File: config.mk
export PLATFORM = asap7
export DESIGN_NAME = mem_ctrl_arbiter
export DESIGN_NICKNAME = d
export VERILOG_FILES = /design/src/rtl/mem_ctrl_arbiter.sv
export SDC_FILE = /design/constraint.sdc
export NUM_CORES = 1
export LEC_CHECK = 0
export BUFFER_PORTS_ARGS = -buffer_cell BUFx2_ASAP7_75t_R
export CAP_MARGIN = 20
export CELL_PAD_IN_SITES_DETAIL_PLACEMENT = 1
export CELL_PAD_IN_SITES_GLOBAL_PLACEMENT = 1
export CORE_UTILIZATION = 40
export CORNER = BC
export DETAILED_ROUTE_END_ITERATION = 7
export HOLD_SLACK_MARGIN = 6.0
export PLACE_DENSITY_LB_ADDON = 0.1
export SLEW_MARGIN = 10
export SYNTH_ARGS = -nofsm -noshare
export SYNTH_HDL_FRONTEND = slang
export SYNTH_SLANG_ARGS = --single-unit
File: constraint.sdc
# times in ps, capacitances in fF
create_clock -name clk -period 570 [get_ports clk]
set_clock_uncertainty 10 [all_clocks]
set_input_delay 114 -clock clk [delete_from_list [all_inputs] [get_ports clk]]
set_output_delay 114 -clock clk [all_outputs]
set_load 2 [all_outputs]
File: src/rtl/mem_ctrl_arbiter.sv
// Byte-serial RAM/IO responder: MEM has fixed priority over IF, registered bus
// outputs, read data returned LAT cycles after acceptance on the issuing client port.
module mem_ctrl_arbiter #(
   parameter logic [31:0] IO_BASE = 32'h00030000,
   parameter int unsigned LAT     = 2
) (
   input  logic        clk,
   input  logic        rst,
   input  logic        mem_req,
   input  logic        mem_r_w,
   input  logic [31:0] mem_req_addr,
   input  logic [7:0]  mem_req_data,
   output logic        mem_grant_o,
   output logic [7:0]  mem_data_o,
   output logic        mem_data_valid_o,
   input  logic        if_req,
   input  logic [31:0] if_req_addr,
   output logic        if_grant_o,
   output logic [7:0]  if_data_o,
   output logic        if_data_valid_o,
   input  logic [7:0]  ram_din,
   input  logic        io_buffer_full,
   output logic [31:0] ram_a,
   output logic [7:0]  ram_dout,
   output logic        ram_wr
);

   logic            mem_io_block;
   logic            rd_issue;
   logic            rd_client;
   logic [31:0]     ram_a_q, ram_a_d;
   logic [7:0]      ram_dout_q, ram_dout_d;
   logic            ram_wr_q, ram_wr_d;
   logic [7:0]      mem_data_q, mem_data_d;
   logic [7:0]      if_data_q, if_data_d;
   // Tag shift register: bit 0 is stage 1; client 1 = MEM, 0 = IF.
   logic [LAT-1:0]  tag_v_q, tag_v_d;
   logic [LAT-1:0]  tag_c_q, tag_c_d;

   // IF is refused whenever MEM requests (even when blocked) so fetches cannot
   // overtake a held-off store.
   assign mem_io_block = mem_req & mem_r_w & (mem_req_addr >= IO_BASE) & io_buffer_full;
   assign mem_grant_o  = mem_req & ~mem_io_block & ~rst;
   assign if_grant_o   = if_req & ~mem_req & ~rst;

   assign rd_issue  = (mem_grant_o & ~mem_r_w) | if_grant_o;
   assign rd_client = mem_grant_o;

   always_comb begin
      ram_a_d    = ram_a_q;
      ram_dout_d = ram_dout_q;
      ram_wr_d   = 1'b0;
      mem_data_d = mem_data_q;
      if_data_d  = if_data_q;
      tag_v_d    = {tag_v_q[LAT-2:0], rd_issue};
      tag_c_d    = {tag_c_q[LAT-2:0], rd_client};
      if (mem_grant_o) begin
         ram_a_d  = mem_req_addr;
         ram_wr_d = mem_r_w;
         if (mem_r_w) ram_dout_d = mem_req_data;
      end else if (if_grant_o) begin
         ram_a_d = if_req_addr;
      end
      if (tag_v_q[LAT-2]) begin
         if (tag_c_q[LAT-2]) mem_data_d = ram_din;
         else                if_data_d  = ram_din;
      end
   end

   always_ff @(posedge clk) begin
      if (rst) begin
         ram_a_q    <= '0;
         ram_dout_q <= '0;
         ram_wr_q   <= 1'b0;
         mem_data_q <= '0;
         if_data_q  <= '0;
         tag_v_q    <= '0;
         tag_c_q    <= '0;
      end else begin
         ram_a_q    <= ram_a_d;
         ram_dout_q <= ram_dout_d;
         ram_wr_q   <= ram_wr_d;
         mem_data_q <= mem_data_d;
         if_data_q  <= if_data_d;
         tag_v_q    <= tag_v_d;
         tag_c_q    <= tag_c_d;
      end
   end

   assign ram_a            = ram_a_q;
   assign ram_dout         = ram_dout_q;
   assign ram_wr           = ram_wr_q;
   assign mem_data_o       = mem_data_q;
   assign if_data_o        = if_data_q;
   assign mem_data_valid_o = tag_v_q[LAT-1] & tag_c_q[LAT-1];
   assign if_data_valid_o  = tag_v_q[LAT-1] & ~tag_c_q[LAT-1];

endmodule
Word level (Yosys, flattened, before mapping):

Index checks and enable logic that the tools add are counted.

* flip-flop bits (word level): 61
* output and inout port bits: 61

* mux-type cells: 2
* $lt $le $gt $ge: 1
* reductions and logical operators: 5
* bitwise operators: 18

Operators by type and width (count)
* 32-bit two-way mux: 2
* 32-bit by 18-bit greater-or-equal comparator with 1-bit output (second input constant): 1
* 1-bit bitwise AND: 10
* 1-bit NOT: 7
* 2-bit AND reduction: 3
* 2-bit nonzero test: 1
* 2-bit OR reduction: 1
* 1-bit OR: 1

Depth between registers and ports, before layout:

Gate-level depths: netlist of run 1.

* depth after elaboration: 8
* depth in mapped cells: 6

Least setup slack after synthesis of run 1:

Ideal clock, no wire load.

* path type: in2out
* start point: in mem_req_addr[26]
* end point: out mem_grant_o
* arrival: 223.7 ps
* setup slack: 222.3 ps
* stages on the path: 5
* cells stage by stage: OR4x1 OR4x1 BUFx6f NAND2x2 AND2x2

* cells in the longest elaborated chain, start to end: 6

Ends and longest elaborated chain
* start, declared: RTL line 11 `input logic [31:0] mem_req_addr,`
* 32-bit by 18-bit greater-or-equal comparator with 1-bit output: RTL line 42 `assign mem_io_block = mem_req & mem_r_w & (mem_req_addr >= IO_BASE) & io_buffer_full;`
* 1-bit bitwise AND (2 in series): RTL line 42
* 1-bit NOT: RTL line 43 `assign mem_grant_o = mem_req & ~mem_io_block & ~rst;`
* 1-bit bitwise AND (2 in series): RTL line 43
* end, declared: RTL line 13 `output logic mem_grant_o,`

Every way passes these cells.

Worst setup path after layout of run 1:

Same ends and word-level chain as after synthesis.

==> impl_metrics.ini, run 1 <==
[outcome]
outcome = completed

[grt]
grt_pass1_vias = 4019
grt_pass1_wl_um = 1900
gr-usage-all-layers = 0.0902
gr-total-overflow = 0
grt_max_degree = 49

[detailed_routing]
wl_per_cell_um = 2.01
vias_per_cell = 6.47
ant_nets = 0
first_iter_violations = 75
vias = 3897
drt-total-wl_um = 1210
remaining_drc_errors = 0
firstDrtPassIters = 4

[sta]
finalSetupViolCount = 0
setup_tns_ps = 0
fmax_mhz = 2670
post-route-min-period_ps = 374
worst_pin_slew_ps = 172
fin_crit_sh = 0.656
slew_headroom = 0.462
rsz0062_at_grt = no
slew_violations = 0
setup_slack_ps = 196
final_hold_viol_count = 0

[critical_path]
cp-end-kind = primary output
arrival_ps = 250
critical_path_required_ps = 446
critPathMaxFanout = 10
critPathKind = in2out
startpoint_type = primary input

[die]
core_um2 = 117
die-area_um2 = 166
die_w_um = 12.9
io_pins = 147
die_h_um = 12.9
rows = 40
start_util = 0.404

[layout]
area_growth_pct = 26.5
layout_common_cells = BUFx2 (147), AO21x1 (74), INVx1 (63)
post-route-cell-area_um2 = 60.0
nets = 603
nFillCells = 883
num_antenna_cells = 0
fin_util = 0.511
drive_above_1_share = 0.490
final_common_cell = BUFx2

[logic_synthesis]
ys_top_cells_by_area = DFFHQNx1 (38%), AO21x1 (14%), OA211x2 (12%)
ys_types = 18
synth_area_um2 = 47.4
synth_top_area_frac = 0.375
synth_area_leader_cell = DFFHQNx1
ys_seq_area_frac = 0.375
synth_nets = 474
synth_area_per_cell_um2 = 0.122
syn_inst = 388
yosysWarnings = 1
ys_ff_latch = 61

[cts]
cts_tree = built
clkTransAtPathRegs_ps = 16
cts_resized = 0
clock_latency_ps = 45
cts_setup_buffers = 0
cts_root_buf = BUFx4
cts_made_buffers = 9
clockBufferDepth = 2
cts_sinks = 61
htreeDepth = 3
hold_buffers = 0

[placement]
place.gp.congestion = 0.522
port_buffers = 146
place_area_um2 = 57.9
pre_cts_ws_ps = 197
hpwl_um = 860

[power_and_ir_drop]
power_uw = 425
p_leak_nw = 35.0
power_density_mw_per_mm2 = 7080
vdd_drop_max_mv = 2.79

[job]
maxCapViolCount = 0

[hold_path]
min_path_type = reg2reg
## per-stage QoR
| stage | hold WS, ps | std cells |
|---|---|---|
| after floorplan | 27.7 | 388 |
| after global placement | 29.8 | 585 |
| after detailed placement | 29.9 | 586 |
| after CTS | 29.1 | 602 |
| after global routing | 30.4 | 602 |
| final | 28.2 | 602 |
## metal layers
metal	global-route usage	up-vias	part of all wire	routed length, µm
M7	0	-	0	0
M6	0	0	0	0
M5	0.0477	0	0.064	77
M1	-	1567	-	-
M4	0.0370	83	0.10	123
M2	0.201	2007	0.40	486
M3	0.161	240	0.43	520
## final timing paths
check	startpoint	end	slack [ps]	depth (start not counted)
setup / recovery	mem_req_addr[26]	mem_grant_o	196	6
hold / removal	tag_v_q[0]	tag_v_q[1]	28	1
setup reg to reg	tag_c_q[0]	mem_data_o[2]	411	3
hold reg to reg	tag_v_q[0]	tag_v_q[1]	28	1
## flip-flops by register name (all words and copies together), names as in the netlist
| register | flops |
|---|---|
| tag_c_q | 2 |
| if_data_o | 8 |
| ram_wr | 1 |
| ram_a | 32 |
| ram_dout | 8 |
| tag_v_q | 2 |
| mem_data_o | 8 |
## layout make-up
cell class	instances	area, µm²	share of cell area
clock buffers	15	2.01	0.0336
inverters	63	2.76	0.0460
multi-input cells	231	23.9	0.398
repair buffers	151	11.1	0.186
well taps	80	2.33	0.0389
clock inverters	1	0.0729	0.00122
flip-flops and latches	61	17.8	0.297
## logic make-up (layout without fill, tap and decap cells)
group / after synthesis / count (layout) / share of synthesized area
AOI/OAI and AO/OA: 164 / 164 / 0.375
buffers and inverters: 96 / 230 / 0.122
DFF: 61 / 61 / 0.375
and+or+nand+nor: 67 / 67 / 0.128
## cell usage after synthesis
library cell and number:
AOI21x1 33, OA211x2 48, OR3x1 1, NAND2x1 10, DFFHQNx1 61, OR4x1 4
OR2x2 33, AND2x2 5, NAND2x2 1, AND2x6 1, BUFx3 1, AOI221x1 8
BUFx2 24, BUFx6f 8, NOR2x1 12, AO21x1 74, AO211x2 1, INVx1 63
## report_power, final
group / internal (mW) / total (mW) / switching [mW]
logic: 0.0499 / 0.0928 / 0.0429
clock network: 0.0882 / 0.149 / 0.0608
registers: 0.175 / 0.183 / 0.00790
total: 0.313 / 0.425 / 0.112
## critical path, cell delays in order
cell     delay [ps]
BUFx2            12
OR4x1            27
OR4x1            36
NAND2x2          25
AND2x2           19
BUFx2            15
(Power assumes the default switching activity.)
==> run 2, diff against run 1 <==
CORE_UTILIZATION = 34   (was 40)
clock period = 330 ps   (was 570 ps; I/O delays follow)
==> impl_metrics.ini, run 2 (synthesized netlist as in run 1, its figures left out) <==
[die]
die-area_um2 = 191
core_um2 = 137
rows = 43
die_w_um = 13.8
start_util = 0.347
io_pins = 147
die_h_um = 13.8

[detailed_routing]
vias = 3960
drt-total-wl_um = 1280
ant_nets = 0
first_iter_violations = 60
vias_per_cell = 6.47
wl_per_cell_um = 2.09
firstDrtPassIters = 4
remaining_drc_errors = 0

[critical_path]
critPathMaxFanout = 3
slowest_delay_ps = 36
arrival_ps = 190
critical_path_required_ps = 254
startpoint_type = primary input
slowest_stage = OR4x1
cp-end-kind = primary output
crit_chain = BUFx2 > OR4x1 > OR4x1 > NAND2x2 > AND2x2 > BUFx2
critPathKind = in2out
r2r_cells = 3

[layout]
largest_register_ffs = 32
layout_common_cells = BUFx2 (148), AO21x1 (74), INVx1 (63)
area_growth_pct = 28.2
nets = 607
final_common_cell = BUFx2
num_antenna_cells = 0
post-route-cell-area_um2 = 60.8
drive_above_1_share = 0.494

[grt]
grt_max_degree = 49
gr-total-overflow = 0
grt_pass1_wl_um = 2010
gr-usage-all-layers = 0.0830
grt_pass1_vias = 4003

[power_and_ir_drop]
p_leak_nw = 35.8
switchingPower_uw = 193
p_int_uw = 582
power.share.clock = 0.385
combPwrFrac = 0.208
seq_power_share = 0.407
power_density_mw_per_mm2 = 12800
vdd_drop_max_mv = 3.31
sw_frac_of_total = 0.249

[sta]
post-route-min-period_ps = 266
finalSetupViolCount = 0
rsz0062_at_grt = no
slew_headroom = 0.602
fmax_mhz = 3760
worst_pin_slew_ps = 127
holdWs_ps = 25.5
final_hold_viol_count = 0
slew_violations = 0
setup_tns_ps = 0
fin_crit_sh = 0.805

[cts]
clockBufferDepth = 2
cts_resized = 0
clkTransAtPathRegs_ps = 17
clock_latency_ps = 45
cts_sinks = 61
htreeDepth = 3
cts_tree = built
cts_root_buf = BUFx4
cts_made_buffers = 9
hold_buffers = 0
cts_setup_buffers = 0

[placement]
place.gp.congestion = 0.565
place_area_um2 = 58.3
hpwl_um = 912
port_buffers = 146

[job]
maxCapViolCount = 0

[hold_path]
min_delay_path_depth = 3
min_path_type = in2reg

[outcome]
outcome = completed
==> run 2: changes by cell type in the layout (fill, tap and decap cells not counted) <==
cell / previous run / this run
BUFx12: 1 / 4
BUFx2: 147 / 148
INVx3: 1 / 0
BUFx6f: 1 / 0
BUFx4f: 3 / 0
BUFx3: 4 / 9
==> run 2: final timing paths <==
check             slack (ps)        startpoint            end
setup / recovery          64  mem_req_addr[26]    mem_grant_o
hold / removal            26   mem_req_data[4]    ram_dout[4]
setup reg to reg         169        tag_c_q[0]  mem_data_o[0]
hold reg to reg           30        tag_v_q[0]     tag_v_q[1]
==> run 2: worst max-delay path, delay by kind of cell <==
kind                   cells  cell delay, ps
and+or+nand+nor            4              95
buffers and inverters      2              27
==> run 2: power groups by stage <==
stage / registers, mW / clock network [mW] / logic (mW)
finish: 0.316 / 0.298 / 0.161
detailed placement: 0.325 / 0 / 0.162
global route: 0.317 / 0.312 / 0.170
global placement: 0.325 / 0 / 0.162
CTS: 0.316 / 0.302 / 0.163
floorplan: 0.323 / 0 / 0.111
==> run 2: per-stage QoR <==
stage	setup slack, ps	power (mW)	std cells	utilization
finish	64.4	0.775	612	0.445
global route	59.5	0.798	612	0.445
CTS	64.3	0.781	612	0.445
detailed placement	51.3	0.487	596	0.427
global placement	53.8	0.487	596	0.427
floorplan	78.3	0.434	388	-
==> run 2: cell type report <==
| type | count | area [µm²] |
|---|---|---|
| clock buffers | 16 | 2.43 |
| fillers | 950 | 75.9 |
| inverters | 63 | 2.76 |
| multi-input cells | 231 | 23.9 |
| flip-flops and latches | 61 | 17.8 |
| well taps | 86 | 2.51 |
| repair buffers | 155 | 11.4 |
==> run 2: routing by layer <==
metal  up-vias  track usage  routed length (µm)
M4          88       0.0301                 100
M1        1575            -                   -
M5           4       0.0450                  85
M3         224        0.142                 538
M7           -            0                   0
M6           0            0                   0
M2        2069        0.194                 558
==> run 3, diff against run 2 <==
ABC_AREA = 1   (was not set)
CORE_UTILIZATION = 38   (was 34)
clock period = 250 ps   (was 330 ps; I/O delays follow)
==> impl_metrics.ini, run 3 <==
[outcome]
outcome = completed

[critical_path]
arrival_ps = 153
critical_path_required_ps = 190
slowest_stage = AOI21x1
critPathMaxFanout = 6
crit_chain = BUFx2 > NOR2x1 > NAND2x1 > NOR2x1 > AOI21x1 > NOR2x1 > BUFx2
critPathKind = in2out
startpoint_type = primary input
crit_path_frequent_cell = NOR2x1
slowest_delay_ps = 26
cp-end-kind = primary output

[sta]
post-route-min-period_ps = 213
fin_crit_sh = 0.852
setup_tns_ps = 0
rsz0062_at_grt = no
fmax_mhz = 4700
slew_headroom = 0.681
finalSetupViolCount = 0
worst_pin_slew_ps = 102
final_hold_viol_count = 0
slew_violations = 0

[logic_synthesis]
synth_area_um2 = 50.1
yosysWarnings = 1
synth_top_area_frac = 0.355
async_flop_share = 0
synth_nets = 521
syn_inst = 435
ys_ff_latch = 61
synth_area_leader_cell = DFFHQNx1
yosys_most_used_dff = DFFHQNx1
synth_area_per_cell_um2 = 0.115
synth_common_cells = INVx1 (103), DFFHQNx1 (61), NOR2x1 (56)
ys_types = 17
ys_seq_area_frac = 0.355
ys_top_cells_by_area = DFFHQNx1 (36%), NOR3x1 (10%), NOR2x1 (9.8%)
yosysMostFrequentCell = INVx1

[cts]
cts_resized = 0
clock_latency_ps = 46
hold_buffers = 0
cts_made_buffers = 9
cts_root_buf = BUFx4
clkTransAtPathRegs_ps = 17
cts_tree = built
cts_setup_buffers = 0
cts_sinks = 61
clockBufferDepth = 2
htreeDepth = 3

[layout]
largest_register_ffs = 32
nets = 666
num_antenna_cells = 0
fin_util = 0.501
layout_common_cells = BUFx2 (147), INVx1 (103), DFFHQNx1 (61)
final_common_cell = BUFx2
nFillCells = 990
area_growth_pct = 30.0
drive_above_1_share = 0.402

[placement]
hpwl_um = 881
port_buffers = 146
place.gp.congestion = 0.532

[power_and_ir_drop]
combPwrFrac = 0.189
p_int_uw = 771
seq_power_share = 0.389
power_density_mw_per_mm2 = 16000
power.share.clock = 0.422
sw_frac_of_total = 0.257
switchingPower_uw = 267
p_leak_nw = 38.7
vdd_drop_max_mv = 4.75

[die]
rows = 42
die-area_um2 = 182
die_h_um = 13.5
die_w_um = 13.5
core_um2 = 130
start_util = 0.386
io_pins = 147

[grt]
grt_pass1_vias = 4004
grt_pass1_wl_um = 1790
grt_max_degree = 25
gr-total-overflow = 0
gr-usage-all-layers = 0.0785

[hold_path]
min_path_type = in2reg

[job]
maxCapViolCount = 0

[detailed_routing]
vias = 3734
first_iter_violations = 38
remaining_drc_errors = 0
drt-total-wl_um = 1100
ant_nets = 0
vias_per_cell = 5.58
wl_per_cell_um = 1.64
firstDrtPassIters = 3
==> run 3: cell types whose count changed after synthesis, sizes merged, moves of 8 or more <==
cell,before,now
OA211,48,16
AO21,74,1
BUF,33,24
AND2,6,41
OAI21,0,8
NOR2,12,56
AOI221,8,0
NAND2,11,54
INV,63,105
NOR3,0,33
OR2,33,1
==> run 3: worst paths after layout <==
kind | start | cells past startpoint | end | slack (ps)
min reg2reg | tag_v_q[0] | 1 | tag_v_q[1] | 28
min | ram_din[5] | 2 | mem_data_o[5] | 13
max reg2reg | tag_v_q[0] | 3 | if_data_o[6] | 97
max | mem_req_addr[30] | 7 | mem_grant_o | 37
==> run 3: power groups by stage <==
stage,combinational [mW],sequential [mW],clock (mW)
4_1_cts,0.200,0.404,0.445
5_1_grt,0.209,0.404,0.458
2_1_floorplan,0.133,0.416,0
6_report,0.196,0.404,0.438
3_5_place_dp,0.199,0.417,0
3_3_place_gp,0.198,0.417,0
==> run 3: per-stage QoR <==
stage / cell area (µm²) / setup WS (ps) / hold WS (ps) / instances / power [mW]
2_1_floorplan: 50.1 / 35.6 / 27.6 / 435 / 0.549
3_3_place_gp: 62.3 / 30.5 / 29.1 / 653 / 0.615
3_5_place_dp: 62.3 / 28.3 / 29.2 / 653 / 0.616
4_1_cts: 65.1 / 34.3 / 11.6 / 669 / 1.05
5_1_grt: 65.1 / 28.7 / 9.78 / 669 / 1.07
6_report: 65.1 / 37.1 / 13.2 / 669 / 1.04
==> run 3: layout make-up <==
class,instances,area (µm²),share of cell area
Clock inverter,1,0.102,0.00157
Inverter,105,4.62,0.0710
Tap cell,84,2.45,0.0376
Timing Repair Buffer,158,11.8,0.181
Clock buffer,15,2.65,0.0408
Multi-Input combinational cell,245,25.7,0.394
Sequential cell,61,17.8,0.273
==> run 3: critical path, delay by kind of cell <==
family | cells | cell delay (ps)
and+or+nand+nor | 4 | 46
buffers and inverters | 2 | 30
AOI/OAI and AO/OA | 1 | 26
==> run 3: cells by family after synthesis <==
| kind of cell | share of synthesized area |
|---|---|
| DFF | 0.355 |
| buffers and inverters | 0.132 |
| and+or+nand+nor | 0.376 |
| AOI/OAI and AO/OA | 0.137 |
==> run 3: per-layer routing <==
layer | GRT usage | wire, µm | up-vias
M4 | 0.0358 | 107 | 88
M3 | 0.148 | 483 | 219
M6 | 0 | 0 | 0
M1 | - | - | 1578
M2 | 0.159 | 417 | 1849
M5 | 0.0457 | 90 | 0
M7 | 0 | 0 | -
